==> config.mk <==
export PLATFORM = asap7
export DESIGN_NAME = mult_reservation_station
export DESIGN_NICKNAME = d
export VERILOG_FILES = /design/src/rtl/tomasulo_pkg.sv /design/src/rtl/rs_select.sv /design/src/rtl/mult_reservation_station.sv
export SDC_FILE = /design/constraint.sdc
export NUM_CORES = 1
export LEC_CHECK = 0
export BUFFER_PORTS_ARGS = -buffer_cell BUFx2_ASAP7_75t_R
export CORE_MARGIN = 2.5
export CORE_UTILIZATION = 53
export CORNER = TC
export CTS_BUF_LIST = BUFx16f_ASAP7_75t_R
export DETAILED_ROUTE_END_ITERATION = 16
export PLACE_DENSITY = 0.81
export SETUP_SLACK_MARGIN = 5.0
export SYNTH_ARGS = -nofsm -noshare
export SYNTH_HDL_FRONTEND = slang
export SYNTH_HIERARCHICAL = 1
export SYNTH_MINIMUM_KEEP_SIZE = 0
export SYNTH_SLANG_ARGS = --single-unit
export TNS_END_PERCENT = 30
==> constraint.sdc <==
# times in ps, capacitances in fF
create_clock -name Clock -period 395 [get_ports Clock]
set_input_delay 59.25 -clock Clock [delete_from_list [all_inputs] [get_ports Clock]]
set_output_delay 59.25 -clock Clock [all_outputs]
set_load 2 [all_outputs]
==> src/rtl/tomasulo_pkg.sv <==
// Shared Tomasulo definitions: op codes, the "no producer" tag and the
// reservation-station entry layout used by the mult/add stations and the
// register status table.
package tomasulo_pkg;

   localparam int unsigned RS_DATA_W = 16;
   localparam int unsigned RS_TAG_W  = 3;
   localparam int unsigned RS_OP_W   = 1;

   localparam logic [RS_OP_W-1:0]  OP_MUL   = 1'b0;
   localparam logic [RS_OP_W-1:0]  OP_DIV   = 1'b1;
   localparam logic [RS_TAG_W-1:0] TAG_NONE = 3'd0;

   typedef struct packed {
      logic                 busy;
      logic [RS_OP_W-1:0]   op;
      logic [RS_DATA_W-1:0] vj;
      logic [RS_DATA_W-1:0] vk;
      logic [RS_TAG_W-1:0]  qj;
      logic [RS_TAG_W-1:0]  qk;
   } rs_entry_t;

endpackage

==> src/rtl/rs_select.sv <==
// Dispatch selector: ready vector -> one-hot grant + index.
// Default: lowest-index ready entry wins.
// RS_AGE_ORDER_EN: the ready entry with the smallest age rank (oldest) wins.
module rs_select #(
   parameter int NUM_ENTRIES = 3,
   parameter int IDX_W       = 2
`ifdef RS_AGE_ORDER_EN
   , parameter int AGE_W     = 2
`endif
) (
`ifdef RS_AGE_ORDER_EN
   input  logic [NUM_ENTRIES*AGE_W-1:0] age,
`endif
   input  logic [NUM_ENTRIES-1:0]       ready,
   output logic [NUM_ENTRIES-1:0]       grant,
   output logic [IDX_W-1:0]             grant_idx,
   output logic                         any_ready
);

`ifdef RS_AGE_ORDER_EN
   logic [AGE_W-1:0] best_age_s;
`endif

   // Priority scan over the ready set; the first qualifying entry (or the oldest) wins.
   always_comb begin
      grant     = '0;
      grant_idx = '0;
      any_ready = 1'b0;
`ifdef RS_AGE_ORDER_EN
      best_age_s = '0;
      for (int i = 0; i < NUM_ENTRIES; i++) begin
         if (ready[i] && (!any_ready || (age[i*AGE_W +: AGE_W] < best_age_s))) begin
            grant      = '0;
            grant[i]   = 1'b1;
            grant_idx  = IDX_W'(i);
            any_ready  = 1'b1;
            best_age_s = age[i*AGE_W +: AGE_W];
         end else begin
            best_age_s = best_age_s;
         end
      end
`else
      for (int i = 0; i < NUM_ENTRIES; i++) begin
         if (ready[i] && !any_ready) begin
            grant[i]  = 1'b1;
            grant_idx = IDX_W'(i);
            any_ready = 1'b1;
         end else begin
            any_ready = any_ready;
         end
      end
`endif
   end

endmodule

==> src/rtl/mult_reservation_station.sv <==
// Reservation station for the multiply/divide unit. Holds issued ops with
// operand values or producer tags, snoops the CDB, dispatches one ready op
// per cycle. Optional macro RS_AGE_ORDER_EN selects oldest-ready dispatch.
module mult_reservation_station
   import tomasulo_pkg::*;
#(
   parameter int NUM_ENTRIES = 3,
   parameter int DATA_W      = RS_DATA_W,
   parameter int TAG_W       = RS_TAG_W,
   parameter int OP_W        = RS_OP_W,
   parameter int TAG_BASE    = 1
) (
   input  logic                   Clock,
   input  logic                   Reset,
   input  logic                   issue_valid,
   output logic                   issue_ready,
   input  logic [OP_W-1:0]        issue_op,
   input  logic [DATA_W-1:0]      issue_vj,
   input  logic [DATA_W-1:0]      issue_vk,
   input  logic [TAG_W-1:0]       issue_qj,
   input  logic [TAG_W-1:0]       issue_qk,
   output logic [TAG_W-1:0]       issue_tag,
   input  logic                   cdb_valid,
   input  logic [TAG_W-1:0]       cdb_tag,
   input  logic [DATA_W-1:0]      cdb_data,
   output logic                   disp_valid,
   input  logic                   disp_ready,
   output logic [OP_W-1:0]        disp_op,
   output logic [DATA_W-1:0]      disp_vj,
   output logic [DATA_W-1:0]      disp_vk,
   output logic [TAG_W-1:0]       disp_tag,
   output logic [NUM_ENTRIES-1:0] busy
);

   localparam int IDX_W = (NUM_ENTRIES > 1) ? $clog2(NUM_ENTRIES) : 1;
   localparam logic [TAG_W-1:0] NO_TAG = TAG_W'(TAG_NONE);

   logic [NUM_ENTRIES-1:0] busy_r;
   logic [OP_W-1:0]        op_r [NUM_ENTRIES];
   logic [DATA_W-1:0]      vj_r [NUM_ENTRIES];
   logic [DATA_W-1:0]      vk_r [NUM_ENTRIES];
   logic [TAG_W-1:0]       qj_r [NUM_ENTRIES];
   logic [TAG_W-1:0]       qk_r [NUM_ENTRIES];

   logic [IDX_W-1:0]       free_idx_s;
   logic [NUM_ENTRIES-1:0] ready_s, grant_s, sel_oh_s, hold_oh_r;
   logic [IDX_W-1:0]       grant_idx_s, sel_idx_s, hold_idx_r;
   logic                   any_ready_s, hold_r, issue_fire_s, disp_fire_s;
   logic                   cdb_hit_j_s, cdb_hit_k_s;

   // Lowest free slot; scanning downward lets the lowest index win.
   always_comb begin
      free_idx_s = '0;
      for (int i = NUM_ENTRIES - 1; i >= 0; i--) begin
         if (!busy_r[i]) begin
            free_idx_s = IDX_W'(i);
         end else begin
            free_idx_s = free_idx_s;
         end
      end
   end

   // Ready set from registered state only: busy with both operands present.
   always_comb begin
      ready_s = '0;
      for (int i = 0; i < NUM_ENTRIES; i++) begin
         ready_s[i] = busy_r[i] & (qj_r[i] == NO_TAG) & (qk_r[i] == NO_TAG);
      end
   end

   assign issue_ready  = ~&busy_r;
   assign issue_tag    = TAG_W'(TAG_BASE) + TAG_W'(free_idx_s);
   assign issue_fire_s = issue_valid & issue_ready;
   // Operand arriving on the CDB in the same cycle it is issued.
   assign cdb_hit_j_s  = cdb_valid & (issue_qj != NO_TAG) & (issue_qj == cdb_tag);
   assign cdb_hit_k_s  = cdb_valid & (issue_qk != NO_TAG) & (issue_qk == cdb_tag);

`ifdef RS_AGE_ORDER_EN
   localparam int AGE_W = IDX_W;
   localparam int CNT_W = $clog2(NUM_ENTRIES + 1);

   logic [AGE_W-1:0]             age_r [NUM_ENTRIES];
   logic [NUM_ENTRIES*AGE_W-1:0] age_flat_s;
   logic [CNT_W-1:0]             busy_cnt_s;
   logic [AGE_W-1:0]             new_rank_s, sel_age_s;

   // Flatten ranks for the selector and count occupied slots for the new rank.
   always_comb begin
      age_flat_s = '0;
      busy_cnt_s = '0;
      for (int i = 0; i < NUM_ENTRIES; i++) begin
         age_flat_s[i*AGE_W +: AGE_W] = age_r[i];
         busy_cnt_s = busy_cnt_s + CNT_W'(busy_r[i]);
      end
   end

   // A dispatch on the same edge shifts everyone above it down, including the newcomer.
   assign new_rank_s = AGE_W'(busy_cnt_s - CNT_W'(disp_fire_s));
   assign sel_age_s  = age_r[sel_idx_s];

   // Age ranks: new entry goes to the back, dispatch closes the gap.
   always_ff @(posedge Clock or posedge Reset) begin
      if (Reset) begin
         for (int i = 0; i < NUM_ENTRIES; i++) age_r[i] <= '0;
      end else begin
         for (int i = 0; i < NUM_ENTRIES; i++) begin
            if (issue_fire_s && (free_idx_s == IDX_W'(i))) begin
               age_r[i] <= new_rank_s;
            end else if (disp_fire_s && busy_r[i] && (age_r[i] > sel_age_s)) begin
               age_r[i] <= age_r[i] - AGE_W'(1);
            end else begin
               age_r[i] <= age_r[i];
            end
         end
      end
   end

   rs_select #(.NUM_ENTRIES(NUM_ENTRIES), .IDX_W(IDX_W), .AGE_W(AGE_W)) u_select (
      .age       (age_flat_s),
      .ready     (ready_s),
      .grant     (grant_s),
      .grant_idx (grant_idx_s),
      .any_ready (any_ready_s)
   );
`else
   rs_select #(.NUM_ENTRIES(NUM_ENTRIES), .IDX_W(IDX_W)) u_select (
      .ready     (ready_s),
      .grant     (grant_s),
      .grant_idx (grant_idx_s),
      .any_ready (any_ready_s)
   );
`endif

   // A stalled offer is pinned so disp_* cannot change until the FU accepts it.
   assign sel_idx_s   = hold_r ? hold_idx_r : grant_idx_s;
   assign sel_oh_s    = hold_r ? hold_oh_r  : grant_s;
   assign disp_valid  = hold_r | any_ready_s;
   assign disp_fire_s = disp_valid & disp_ready;
   assign disp_op     = op_r[sel_idx_s];
   assign disp_vj     = vj_r[sel_idx_s];
   assign disp_vk     = vk_r[sel_idx_s];
   assign disp_tag    = TAG_W'(TAG_BASE) + TAG_W'(sel_idx_s);
   assign busy        = busy_r;

   // Remember the offered entry while the FU back-pressures.
   always_ff @(posedge Clock or posedge Reset) begin
      if (Reset) begin
         hold_r     <= 1'b0;
         hold_idx_r <= '0;
         hold_oh_r  <= '0;
      end else begin
         hold_r     <= disp_valid & ~disp_ready;
         hold_idx_r <= sel_idx_s;
         hold_oh_r  <= sel_oh_s;
      end
   end

   // Entry state: issue write, dispatch release and CDB operand capture.
   always_ff @(posedge Clock or posedge Reset) begin
      if (Reset) begin
         busy_r <= '0;
         for (int i = 0; i < NUM_ENTRIES; i++) begin
            op_r[i] <= OP_W'(OP_MUL);
            vj_r[i] <= '0;
            vk_r[i] <= '0;
            qj_r[i] <= NO_TAG;
            qk_r[i] <= NO_TAG;
         end
      end else begin
         for (int i = 0; i < NUM_ENTRIES; i++) begin
            if (issue_fire_s && (free_idx_s == IDX_W'(i))) begin
               busy_r[i] <= 1'b1;
               op_r[i]   <= issue_op;
               vj_r[i]   <= cdb_hit_j_s ? cdb_data : issue_vj;
               qj_r[i]   <= cdb_hit_j_s ? NO_TAG   : issue_qj;
               vk_r[i]   <= cdb_hit_k_s ? cdb_data : issue_vk;
               qk_r[i]   <= cdb_hit_k_s ? NO_TAG   : issue_qk;
            end else begin
               busy_r[i] <= (disp_fire_s && sel_oh_s[i]) ? 1'b0 : busy_r[i];
               op_r[i]   <= op_r[i];
               if (busy_r[i] && cdb_valid && (qj_r[i] != NO_TAG) && (qj_r[i] == cdb_tag)) begin
                  vj_r[i] <= cdb_data;
                  qj_r[i] <= NO_TAG;
               end else begin
                  vj_r[i] <= vj_r[i];
                  qj_r[i] <= qj_r[i];
               end
               if (busy_r[i] && cdb_valid && (qk_r[i] != NO_TAG) && (qk_r[i] == cdb_tag)) begin
                  vk_r[i] <= cdb_data;
                  qk_r[i] <= NO_TAG;
               end else begin
                  vk_r[i] <= vk_r[i];
                  qk_r[i] <= qk_r[i];
               end
            end
         end
      end
   end

endmodule

# ---- Yosys cells after proc, flatten, opt, wreduce, memory -nomap -nowiden
# Cells that the tools add are included.
dict set report totals {
  reg_bits 126
  out_inout_bits 44
  input_bits 63
}
dict set report classes {
  magnitude_cmp 1
  n_bitwise 16
  n_eq_ne 10
  addsub 2
  n_reduce_logical 51
  muxes 55
}
# operator n
set ops {}
lappend ops {{16-bit 2-to-1 mux} 18}
lappend ops {{16-bit binary-select mux with 2-bit select} 2}
lappend ops {{3-bit 2-to-1 mux} 15}
lappend ops {{3-bit == test} 8}
lappend ops {{3-bit nonzero test} 8}
lappend ops {{1-bit logical AND} 23}
lappend ops {{3-bit logical NOT} 6}
lappend ops {{2-bit nonzero test} 9}
lappend ops {{1-bit 2-to-1 mux} 14}
lappend ops {{1-bit bitwise AND} 13}
lappend ops {{2-bit 2-to-1 mux} 5}
lappend ops {{1-bit by 2-bit adder with 3-bit output, first input constant} 2}
lappend ops {{3-bit >= comparator, second input constant} 1}
lappend ops {{1-bit logical NOT} 3}
lappend ops {{2-bit inverter with 3-bit output} 1}
lappend ops {{3-bit AND reduction} 1}
lappend ops {{1-bit binary-select mux with 2-bit select} 1}
lappend ops {{2-bit by 1-bit == test with 1-bit output, second input constant} 1}
lappend ops {{2-bit == test, second input constant} 1}
lappend ops {{2-bit logical NOT} 1}
lappend ops {{1-bit inverter} 1}
lappend ops {{1-bit bitwise OR} 1}

# ---- Logic depth before layout (Yosys ltp)
# Gate-level depths: netlist (run 1).
dict set report depth {
  depth_word 15
  mapped_depth 14
  mapped_depth_nobuf 10
}

# ---- Cells and area by module
# Netlist (run 1), hierarchy kept.
# mod n_inst cells_per_inst area_per_inst_um2
set modules_own_cells {}
lappend modules_own_cells {mult_reservation_station 1 605 99.829}
lappend modules_own_cells {rs_select 1 8 0.598}

# ---- Worst setup path after synthesis (run 1)
# Ideal clock, no wire load.
dict set report synth_path {
  kind {register -> output}
  start {register busy_r[0] (netlist: busy[0])}
  end {output port disp_vj[10]}
  t_required_ps 335.8
  arrival_ps 383.9
  path_stages_with_launch 15
  path_slack_ps -48.1
  path_buffers 4
  path_cell_list {DFFASRHQNx1 > BUFx2 > INVx2 > AND3x1 > AND4x1 > INVx2 > AND2x2 > BUFx2 > NAND2x1 > OA21x2 > BUFx2 > INVx1 > BUFx2 > AO21x1 > OAI22x1}
}
dict set report synth_between {
  elab_chain_len 14
  elab_cells_between_ends 15
  classes_between {mux (8); bitwise (3); reduce/logical (4)}
}
# item line_no
set synth_lines {}
lappend synth_lines {{from (decl)} mult_reservation_station.sv:38} ;# logic [NUM_ENTRIES-1:0] busy_r;
lappend synth_lines {{from (signal, indexed assignment)} mult_reservation_station.sv:179} ;# busy_r[i] <= (disp_fire_s && sel_oh_s[i]) ? 1'b0 : busy_r[i];
lappend synth_lines {{1-bit bitwise AND (*) (2 in series)} mult_reservation_station.sv:67} ;# ready_s[i] = busy_r[i] & (qj_r[i] == NO_TAG) & (qk_r[i] == NO_TAG);
lappend synth_lines {{via ready_s[0]} mult_reservation_station.sv:46} ;# logic [NUM_ENTRIES-1:0] ready_s, grant_s, sel_oh_s, hold_oh_r;
lappend synth_lines {{1-bit 2-to-1 mux (*)} rs_select.sv:44} ;# if (ready[i] && !any_ready) begin
lappend synth_lines {{1-bit logical NOT} rs_select.sv:44}
lappend synth_lines {{1-bit logical AND} rs_select.sv:44}
lappend synth_lines {{1-bit 2-to-1 mux} rs_select.sv:44}
lappend synth_lines {{1-bit logical NOT} rs_select.sv:44}
lappend synth_lines {{1-bit logical AND} rs_select.sv:44}
lappend synth_lines {{2-bit 2-to-1 mux (*)} rs_select.sv:44}
lappend synth_lines {{via grant_idx_s[0]} mult_reservation_station.sv:47} ;# logic [IDX_W-1:0] grant_idx_s, sel_idx_s, hold_idx_r;
lappend synth_lines {{2-bit 2-to-1 mux (*)} mult_reservation_station.sv:135} ;# assign sel_idx_s = hold_r ? hold_idx_r : grant_idx_s;
lappend synth_lines {{2-bit inverter with 3-bit output (implied by the code) (*)} mult_reservation_station.sv:140} ;# assign disp_vj = vj_r[sel_idx_s];
lappend synth_lines {{16-bit binary-select mux with 2-bit select (*)} mult_reservation_station.sv:140}
lappend synth_lines {{16-bit 2-to-1 mux (implied by the code) (*) (2 in series)} mult_reservation_station.sv:140}
lappend synth_lines {{to (decl)} mult_reservation_station.sv:29} ;# output logic [DATA_W-1:0] disp_vj,
# The timed path passes the listed nets; every way through them passes the cells marked *. The select of a mux whose other input is x is not followed.

# ---- Worst setup path after layout (run 1)
dict set report layout_path {
  start {register busy_r[0] (netlist: busy[0])}
  end {output port disp_vj[2]}
}
dict set report layout_between {
  elab_chain_len 14
  elab_cells_between_ends 15
  classes_between {mux (8); bitwise (3); reduce/logical (4)}
}
# item line_no
set layout_lines {}
lappend layout_lines {{1-bit bitwise AND (*) (2 in series)} mult_reservation_station.sv:67}
lappend layout_lines {{via ready_s[0]} mult_reservation_station.sv:46}
lappend layout_lines {{1-bit 2-to-1 mux (*)} rs_select.sv:44}
lappend layout_lines {{1-bit logical NOT} rs_select.sv:44}
lappend layout_lines {{1-bit logical AND} rs_select.sv:44}
lappend layout_lines {{1-bit 2-to-1 mux} rs_select.sv:44}
lappend layout_lines {{1-bit logical NOT} rs_select.sv:44}
lappend layout_lines {{1-bit logical AND} rs_select.sv:44}
lappend layout_lines {{2-bit 2-to-1 mux (*)} rs_select.sv:44}
lappend layout_lines {{2-bit 2-to-1 mux (*)} mult_reservation_station.sv:135}
lappend layout_lines {{2-bit inverter with 3-bit output (implied by the code) (*)} mult_reservation_station.sv:140}
lappend layout_lines {{16-bit binary-select mux with 2-bit select (*)} mult_reservation_station.sv:140}
lappend layout_lines {{16-bit 2-to-1 mux (implied by the code) (*) (2 in series)} mult_reservation_station.sv:140}
# Marked as above.

==> results of run 1 <==
timing repair:
action	in CTS	in global routing
setup buffers	5	0
gates cloned	1	0
pin swaps	2	1
resized for setup	25	2
endpoints found under the setup margin	36	36
routing by layer:
metal / track usage / wire length [um] / vias to the layer above
M4: 0.0355 / 464 / 109
M7: 0 / 0 / -
M3: 0.197 / 1400 / 917
M5: 0.0343 / 145 / 0
M2: 0.197 / 798 / 4351
M6: 0 / 0 / 0
M1: - / - / 2622
registers in the layout, summed over array words and instances (netlist names):
| signal | count |
|---|---|
| vj_r | 48 |
| vk_r | 48 |
| qj_r | 9 |
| qk_r | 9 |
| busy | 3 |
| hold_oh_r | 3 |
| op_r | 3 |
| hold_idx_r | 2 |
| hold_r | 1 |
cells in the mapped netlist, drive strengths merged:
cell type,instances
AND2,38
AND3,3
AND4,6
AO21,52
AOI21,2
BUF,44
DFFASRHQN,126
INV,114
NAND2,25
NOR2,8
OA21,11
OA211,1
OA222,96
OAI22,51
OR2,2
OR3,6
OR4,4
OR5,4
TIEHI,1
TIELO,1
XNOR2,14
XOR2,4
logic make-up after synthesis:
family | share of synthesized area
compound gates | 0.302
xor+xnor | 0.0305
simple gates | 0.0935
other cells | 0.000871
buf+inv | 0.0976
flops | 0.476
cell type report:
| class | instances | area, sq um | share of cell area |
|---|---|---|---|
| multi-input cells | 327 | 43.2 | 0.351 |
| tie cells | 127 | 5.55 | 0.0451 |
| well taps | 100 | 2.92 | 0.0237 |
| clock inverters | 15 | 0.991 | 0.00806 |
| flip-flops and latches | 126 | 47.8 | 0.388 |
| clock buffers | 17 | 5.45 | 0.0443 |
| inverters | 114 | 5.26 | 0.0428 |
| repair buffers | 141 | 11.9 | 0.0967 |
stage by stage:
stage               TNS (ps)  total power [mW]  setup slack [ps]
floorplan              -2.94              1.82            -0.200
global placement        -259              2.08             -11.2
detailed placement      -370              2.10             -15.0
CTS                    -2351              2.65             -71.4
global route           -2672              2.73             -79.3
finish                 -2377              2.66             -72.9
worst paths after layout:
kind	from	endpoint	slack (ps)	depth (start not counted)
hold reg to reg	qk_r[7]	qk_r[7]	63	1
setup / recovery	busy[0]	disp_vj[2]	-73	13
min in group asynchronous	Reset	vj_r[40]	39	2
setup reg to reg	busy[0]	vk_r[7]	58	4
hold / removal	disp_ready	hold_r	8	2
max in group asynchronous	Reset	vj_r[21]	230	3
critical path: stages (launching register included):
cell and delay, ps:
DFFASRHQNx1 73, INVx5 12, AND3x1 24, AND4x1 38, INVx2 12, AND2x4 20
NAND2x1 10, OA21x2 32, BUFx6f 25, BUFx12f 21, AND2x2 21, AO21x1 17
OAI22x1 13, BUFx3 24
power breakdown:
group / switching (mW) / total, mW / internal [mW] / leakage, nW
clock: 0.179 / 0.484 / 0.304 / 9.67
combinational: 0.659 / 1.39 / 0.729 / 53.0
sequential: 0.126 / 0.786 / 0.659 / 23.0
total: 0.965 / 2.66 / 1.69 / 85.7
==> impl_results.md, run 1 <==
* CP Capture Type: output port
* Clock root buffer: BUFx16f
* Crit path kind: register to output port
* Via count at 7,999
* Floorplan core area at 185 sq um
* Clock Skew at 8.08 ps
* Setup Viol. Count Final at 36
* Minimum clock period at 468 ps
* Power Density at 21,600 nW/um^2
* # rows at 50
* Sequential area share after synthesis at 0.476
* Total congestion overflow at 0
* Area contributors post-synth: DFFASRHQNx1 (48%), OA222x2 (17%), OAI22x1 (7.4%)
* Syn. warnings at 33
* Post-Syn Area at 100 sq um
* DR WL/cell at 2.90 um
* Vias in the first global route at 7,392
* Distinct cell type count after synthesis at 34
* Crit path DAT at 409 ps
* Fraction of layout instances using a drive strength above 1 at 0.408
* Nets at 917
* Worst skew pair latency at 62 ps
* Tcrit/Tclk final at 1.18
* Gate Count Post-Synth at 613
* Layout Utilization at 0.664
* Worst Hold Class: input pin to register
* IO Count at 107
* Fillers at 844
* Vias per cell at 8.27
* Die ar. at 352 sq um
* Die height at 18.8 um
* First-pass GRT wire length at 4.16 mm
* Synthesized area per cell at 0.164 sq um
* WHS at 7.56 ps
* Seq cells post-synth at 126
* Max Buffers Root-to-Sink at 2
* RSZ-0062 raised after global routing: true
* Synth top area share at 0.476
* Max Slew Vio Count at 0
* Final Instance Area at 123 sq um
* Max-Cap Viols at 0
* Area of placed instances at 115 sq um
* Final hold vios at 0
* Port Buffers at 105
* Slew Limit Headroom at 0.379
* Post-DP HPWL at 1.92 mm
* Hold buffers post-CTS at 0
* Critical Path Fanout Max at 8
* DRC violation count after routing at 0
* # diodes at 0
* Worst IR Drop VDD at 5510 uV
* All-layer global routing usage at 0.0951
* Initial DRC count at 303
* H-tree depth reported by CTS at 4
* Placed Cells at 929
* CTS sink cnt at 126
* Final wirelength at 2.80 mm
* Pin count of the biggest net entering global routing at 62
* Die W at 18.8 um
* CTS Buf Count at 17
* Initial core utilization at 0.542
* CTS clk-pin slew, worst paths at 11 ps
* Fmax at 2140 MHz
* Synth area leader: DFFASRHQNx1
* Final std cells w/o fill at 967
* Drt pass-1 iters at 4
* Post-route worst setup slack at -72.9 ps
* Status: finished with violations
* Violations in the final reports: setup timing
* Required time worst endpoint at 336 ps
* Worst Max-Slew Pin Slew at 199 ps
* Startpoint types: register
* Most frequent cells in the layout: DFFASRHQNx1 (126), TIEHIx1 (126), INVx1 (108), OA222x2 (96), BUFx2 (92)
* GPL Wtd Cong at 0.589
* Final ANT Viol Nets at 0
* Lkg Pwr at 85.7 nW
* CTS tree: done
* Area delta synth->final at 22.5%
No activity file was read; power rests on OpenSTA's default activity.
==> run 2, diff against run 1 <==
CORE_ASPECT_RATIO = 1.4   (was unset)
==> impl_results.md, run 2 (same netlist as run 1, synthesis figures left out) <==
* Status: finished with violations
* Violations in the final reports: setup timing
* Worst Max-Slew Pin Slew at 277 ps
* GR peak layer: M3
* Lkg Pwr at 87.4 nW
* GPL Wtd Cong at 0.557
* Initial DRC count at 353
* Clock Skew at 7.96 ps
* WHS at 10.1 ps
* M4 usage at 0.0325
* Slowest stage delay, CP at 72 ps
* Fillers at 877
* Hold buffers post-CTS at 0
* Fmax at 2150 MHz
* Post-DP HPWL at 1.92 mm
* Power Density at 21,800 nW/um^2
* Slowest cell on crit path: DFFASRHQNx1
* RSZ-0062 raised after global routing: true
* CTS clk-pin slew, worst paths at 11 ps
* Fraction of layout instances using a drive strength above 1 at 0.411
* DR WL/cell at 2.76 um
* H-tree depth reported by CTS at 4
* Nets at 917
* Worst Hold Class: input pin to register
* Cell chain of the critical path: INVx5 > AND3x1 > AND4x1 > INVx2 > AND2x4 > NAND2x1 > OA21x2 > BUFx6f > NAND2x2 > BUFx12f > OAI22x1 > BUFx3
* Vias in the first global route at 7,121
* CP Capture Type: output port
* Max-Cap Viols at 0
* Die ar. at 354 sq um
* Final wirelength at 2.72 mm
* Required time worst endpoint at 336 ps
* Total congestion overflow at 0
* M2 GRT Util at 0.173
* CTS tree: done
* Die W at 16.6 um
* Via count at 7,863
* First-pass GRT wire length at 4.07 mm
* Floorplan core area at 184 sq um
* IO Count at 107
* M3 Resource Use GR at 0.205
* Startpoint types: register
* Tcrit/Tclk final at 1.18
* Pin count of the biggest net entering global routing at 127
* Crit path kind: register to output port
* Max Slew Vio Count at 0
* Worst IR Drop VDD at 6260 uV
* Max Buffers Root-to-Sink at 2
* DRC violation count after routing at 0
* CTS Buf Count at 17
* Post-Place Setup Slack at -8.55 ps
* Die height at 21.3 um
* Most frequent cells in the layout: DFFASRHQNx1 (126), TIEHIx1 (126), INVx1 (106), OA222x2 (96), BUFx2 (70)
* Initial core utilization at 0.546
* Worst skew pair latency at 61 ps
* Minimum clock period at 465 ps
* Final hold vios at 0
* Post-route worst setup slack at -70.5 ps
* Crit path DAT at 406 ps
* # rows at 59
* Critical Path Fanout Max at 13
* CTS sink cnt at 126
* Multi-input gate area at 43.3 sq um
* Sum Neg Setup Slack at -2171 ps
* Vias per cell at 7.98
* Biggest regs: vj_r (48), vk_r (48)
* Port Buffers at 105
* Slew Limit Headroom at 0.133
* Clock root buffer: BUFx16f
* Sequential cell area at 47.8 sq um
* Final ANT Viol Nets at 0
* Setup Viol. Count Final at 36
* Area delta synth->final at 23.7%
* Drt pass-1 iters at 4
* All-layer global routing usage at 0.0906
* # diodes at 0
==> run 2: cell count changes in the layout (fill, tap and decap cells not counted), sizes merged <==
cell / previous run / this run
INV: 129 / 130
BUF: 158 / 157
==> run 2: through the flow <==
| stage | area (sq um) | utilization | power [mW] | instances |
|---|---|---|---|---|
| after global routing | 124 | 0.675 | 2.79 | 985 |
| after detailed placement | 115 | 0.627 | 2.10 | 947 |
| after CTS | 124 | 0.673 | 2.70 | 985 |
| final | 124 | 0.675 | 2.71 | 985 |
| after floorplan | 107 | - | 1.82 | 738 |
| after global placement | 115 | 0.627 | 2.08 | 947 |
==> run 2: final timing paths <==
check	from	endpoint	slack [ps]	depth (start not counted)
max	busy[0]	disp_vj[7]	-70	12
min	disp_ready	hold_r	10	2
max reg2reg	busy[0]	vk_r[10]	62	4
min reg2reg	qk_r[7]	qk_r[7]	61	1
max in group asynchronous	Reset	vk_r[11]	264	3
min in group asynchronous	Reset	vj_r[26]	37	3
==> run 2: critical path, delay by kind of cell (launching register included) <==
kind,cells,cell delay [ps]
AND/OR/NAND/NOR,5,108
buffers and inverters,5,100
flip-flops,1,72
AO/OA/AOI/OAI,2,51
==> run 2: final cells by class <==
| type | count | area share |
|---|---|---|
| Multi-Input combinational cell | 327 | 0.348 |
| Tap cell | 118 | 0.0277 |
| Inverter | 114 | 0.0421 |
| Timing Repair inverter | 1 | 0.000704 |
| Sequential cell | 126 | 0.384 |
| Clock inverter | 15 | 0.00962 |
| Timing Repair Buffer | 140 | 0.0986 |
| Tie cell | 127 | 0.0447 |
| Clock buffer | 17 | 0.0439 |
==> run 2: power breakdown <==
group          total [mW]  switching [mW]  internal, mW
logic                1.42           0.659         0.763
clock network       0.499           0.190         0.309
registers           0.788           0.128         0.660
==> run 2: metal layers <==
layer | vias up | routed length [um]
M1 | 2621 | -
M3 | 802 | 1480
M2 | 4349 | 732
M7 | - | 0
M5 | 0 | 110
M6 | 0 | 0
M4 | 91 | 404
==> run 2: timing repair <==
item,4_1_cts,5_1_grt
resized for setup,53,6
pin swaps,7,4
cloned,3,0
endpoints found under the setup margin,36,36
setup buffers,3,0
==> run 3, diff against run 2 <==
CORE_UTILIZATION = 56   (was 53)
clock period = 495 ps   (was 395 ps; I/O delays follow)
==> impl_results.md, run 3 (same netlist as run 1, synthesis figures left out) <==
* Status: complete, no violations
* Total congestion overflow at 0
* CP bufs+invs at 5
* WL M4 at 464 um
* Fmax at 2070 MHz
* Pint at 1.34 mW
* DR WL/cell at 2.84 um
* Final ANT Viol Nets at 0
* DRC violation count after routing at 0
* WP depth at 12
* M4 usage at 0.0350
* Clock Skew at 5.63 ps
* Slowest stage delay, CP at 64 ps
* Via count at 7,891
* Port Buffers at 105
* Power Density at 17,200 nW/um^2
* Worst skew pair latency at 59 ps
* Layout Utilization at 0.709
* Most frequent cells in the layout: DFFASRHQNx1 (126), TIEHIx1 (126), INVx1 (108), OA222x2 (96), BUFx2 (89)
* Vias in the first global route at 7,125
* Post-DP HPWL at 1.87 mm
* GPL Wtd Cong at 0.569
* Slowest cell on crit path: DFFASRHQNx1
* CP top delay family: buffers and inverters
* # diodes at 0
* RSZ-0062 raised after global routing: true
* Die ar. at 340 sq um
* Biggest regs: vj_r (48), vk_r (48)
* Tcrit/Tclk final at 0.977
* Cell chain of the critical path: INVx2 > AND3x1 > AND4x1 > INVx2 > AND2x4 > NAND2x1 > OA21x2 > INVx2 > BUFx4f > AO21x1 > OAI22x1 > BUFx2
* All-layer global routing usage at 0.0944
* Startpoint types: register
* Min-Delay Path Depth at 2
* Initial DRC count at 326
* Fraction of layout instances using a drive strength above 1 at 0.403
* Most used cell, CP: INVx2
* CTS Buf Count at 17
* Max-Cap Viols at 0
* M3 Resource Use GR at 0.195
* Nets at 909
* Required time worst endpoint at 421 ps
* Lkg Pwr at 84.7 nW
* CTS tree: done
* Max Slew Vio Count at 0
* Die W at 16.3 um
* Final hold vios at 0
* Crit path DAT at 409 ps
* GR peak layer: M3
* # rows at 57
* Drt pass-1 iters at 4
* Crit path kind: register to output port
* Slew Limit Headroom at 0.0492
* First-pass GRT wire length at 4.05 mm
* M2 WL at 731 um
* Initial core utilization at 0.581
* Flop pwr share at 0.306
* Die height at 20.8 um
* Vias per cell at 8.11
* Floorplan core area at 173 sq um
* Reg2reg path depth at 5
* M2 GRT Util at 0.193
* Area delta synth->final at 22.1%
* H-tree depth reported by CTS at 4
* M3 wire length at 1.42 mm
* Max Buffers Root-to-Sink at 2
* Net Switching at 765 uW
* CP Capture Type: output port
* Clock network power share at 0.184
* CTS sink cnt at 126
* Combinational Power Share at 0.511
* Sum Neg Setup Slack at 0 ps
* Final wirelength at 2.77 mm
* IO Count at 107
* WHS at 25.4 ps
* Pin count of the biggest net entering global routing at 72
* Sw Share at 0.363
* Minimum clock period at 484 ps
* Critical Path Fanout Max at 11
* Setup Viol. Count Final at 0
* Worst Hold Class: input pin to register
* Clock root buffer: BUFx16f
* Worst Max-Slew Pin Slew at 304 ps
* Worst IR Drop VDD at 9310 uV
* CTS clk-pin slew, worst paths at 11 ps
-- run 3: cell types whose count changed in the layout (fill, tap and decap cells not counted), moves of 2 or more --
cell    change
BUFx3      -25
INVx1       +2
AND2x2      +5
AND2x4      -5
INVx2       +3
INVx6       -3
INVx5       -3
BUFx2      +19
BUFx6f      -2
-- run 3: stage by stage --
stage / total power [mW] / worst slack, ps / cells / area, sq um
CTS: 2.04 / 5.44 / 960 / 120
global route: 2.17 / 1.81 / 973 / 123
floorplan: 1.42 / 36.9 / 738 / 106
finish: 2.11 / 11.4 / 973 / 123
global placement: 1.62 / 40.3 / 923 / 113
detailed placement: 1.63 / 33.2 / 923 / 113
-- run 3: per-layer routing --
layer,part of all wire,vias up
M7,0,-
M6,0,0
M5,0.056,0
M4,0.17,106
M3,0.51,892
M2,0.26,4286
M1,-,2607
-- run 3: layout make-up --
class | instances | area [sq um]
Multi-Input combinational cell | 327 | 43.0
Inverter | 114 | 5.13
Sequential cell | 126 | 47.8
Tap cell | 114 | 3.32
Fill cell | 818 | 50.2
Timing Repair Buffer | 133 | 11.4
Clock buffer | 17 | 5.45
Clock inverter | 15 | 1.01
Tie cell | 127 | 5.55
-- run 3: worst reg2reg max path: cells and delay by family, from the launching register on --
family / cells / stage delay (ps)
AO/OA/AOI/OAI: 1 / 60
buffers and inverters: 2 / 49
flip-flops: 1 / 64
AND/OR/NAND/NOR: 2 / 142
-- run 3: path summary, 6_finish.rpt --
| kind | startpoint | to | slack [ps] |
|---|---|---|---|
| setup / recovery | busy[0] | disp_vk[9] | 11 |
| hold / removal | disp_ready | hold_r | 25 |
| hold reg to reg | qk_r[7] | qk_r[7] | 62 |
| max in group asynchronous | Reset | vj_r[37] | 319 |
| min in group asynchronous | Reset | qk_r[4] | 63 |
| setup reg to reg | busy[0] | vj_r[10] | 157 |
-- run 3: what timing repair did --
| item | CTS | global route |
|---|---|---|
| pin swaps | 0 | 7 |
| setup endpoints to repair | 33 | 33 |
| cloned | 0 | 2 |
| setup buffers | 5 | 11 |
| resized for setup | 7 | 36 |
| hold buffers | 0 | 0 |
-- run 3: power groups by stage --
stage	combinational [mW]	sequential [mW]	clock (mW)
final	1.08	0.643	0.387
after global placement	0.974	0.645	0
after CTS	1.01	0.645	0.386
after global routing	1.12	0.650	0.397
after detailed placement	0.985	0.649	0
after floorplan	0.798	0.626	0
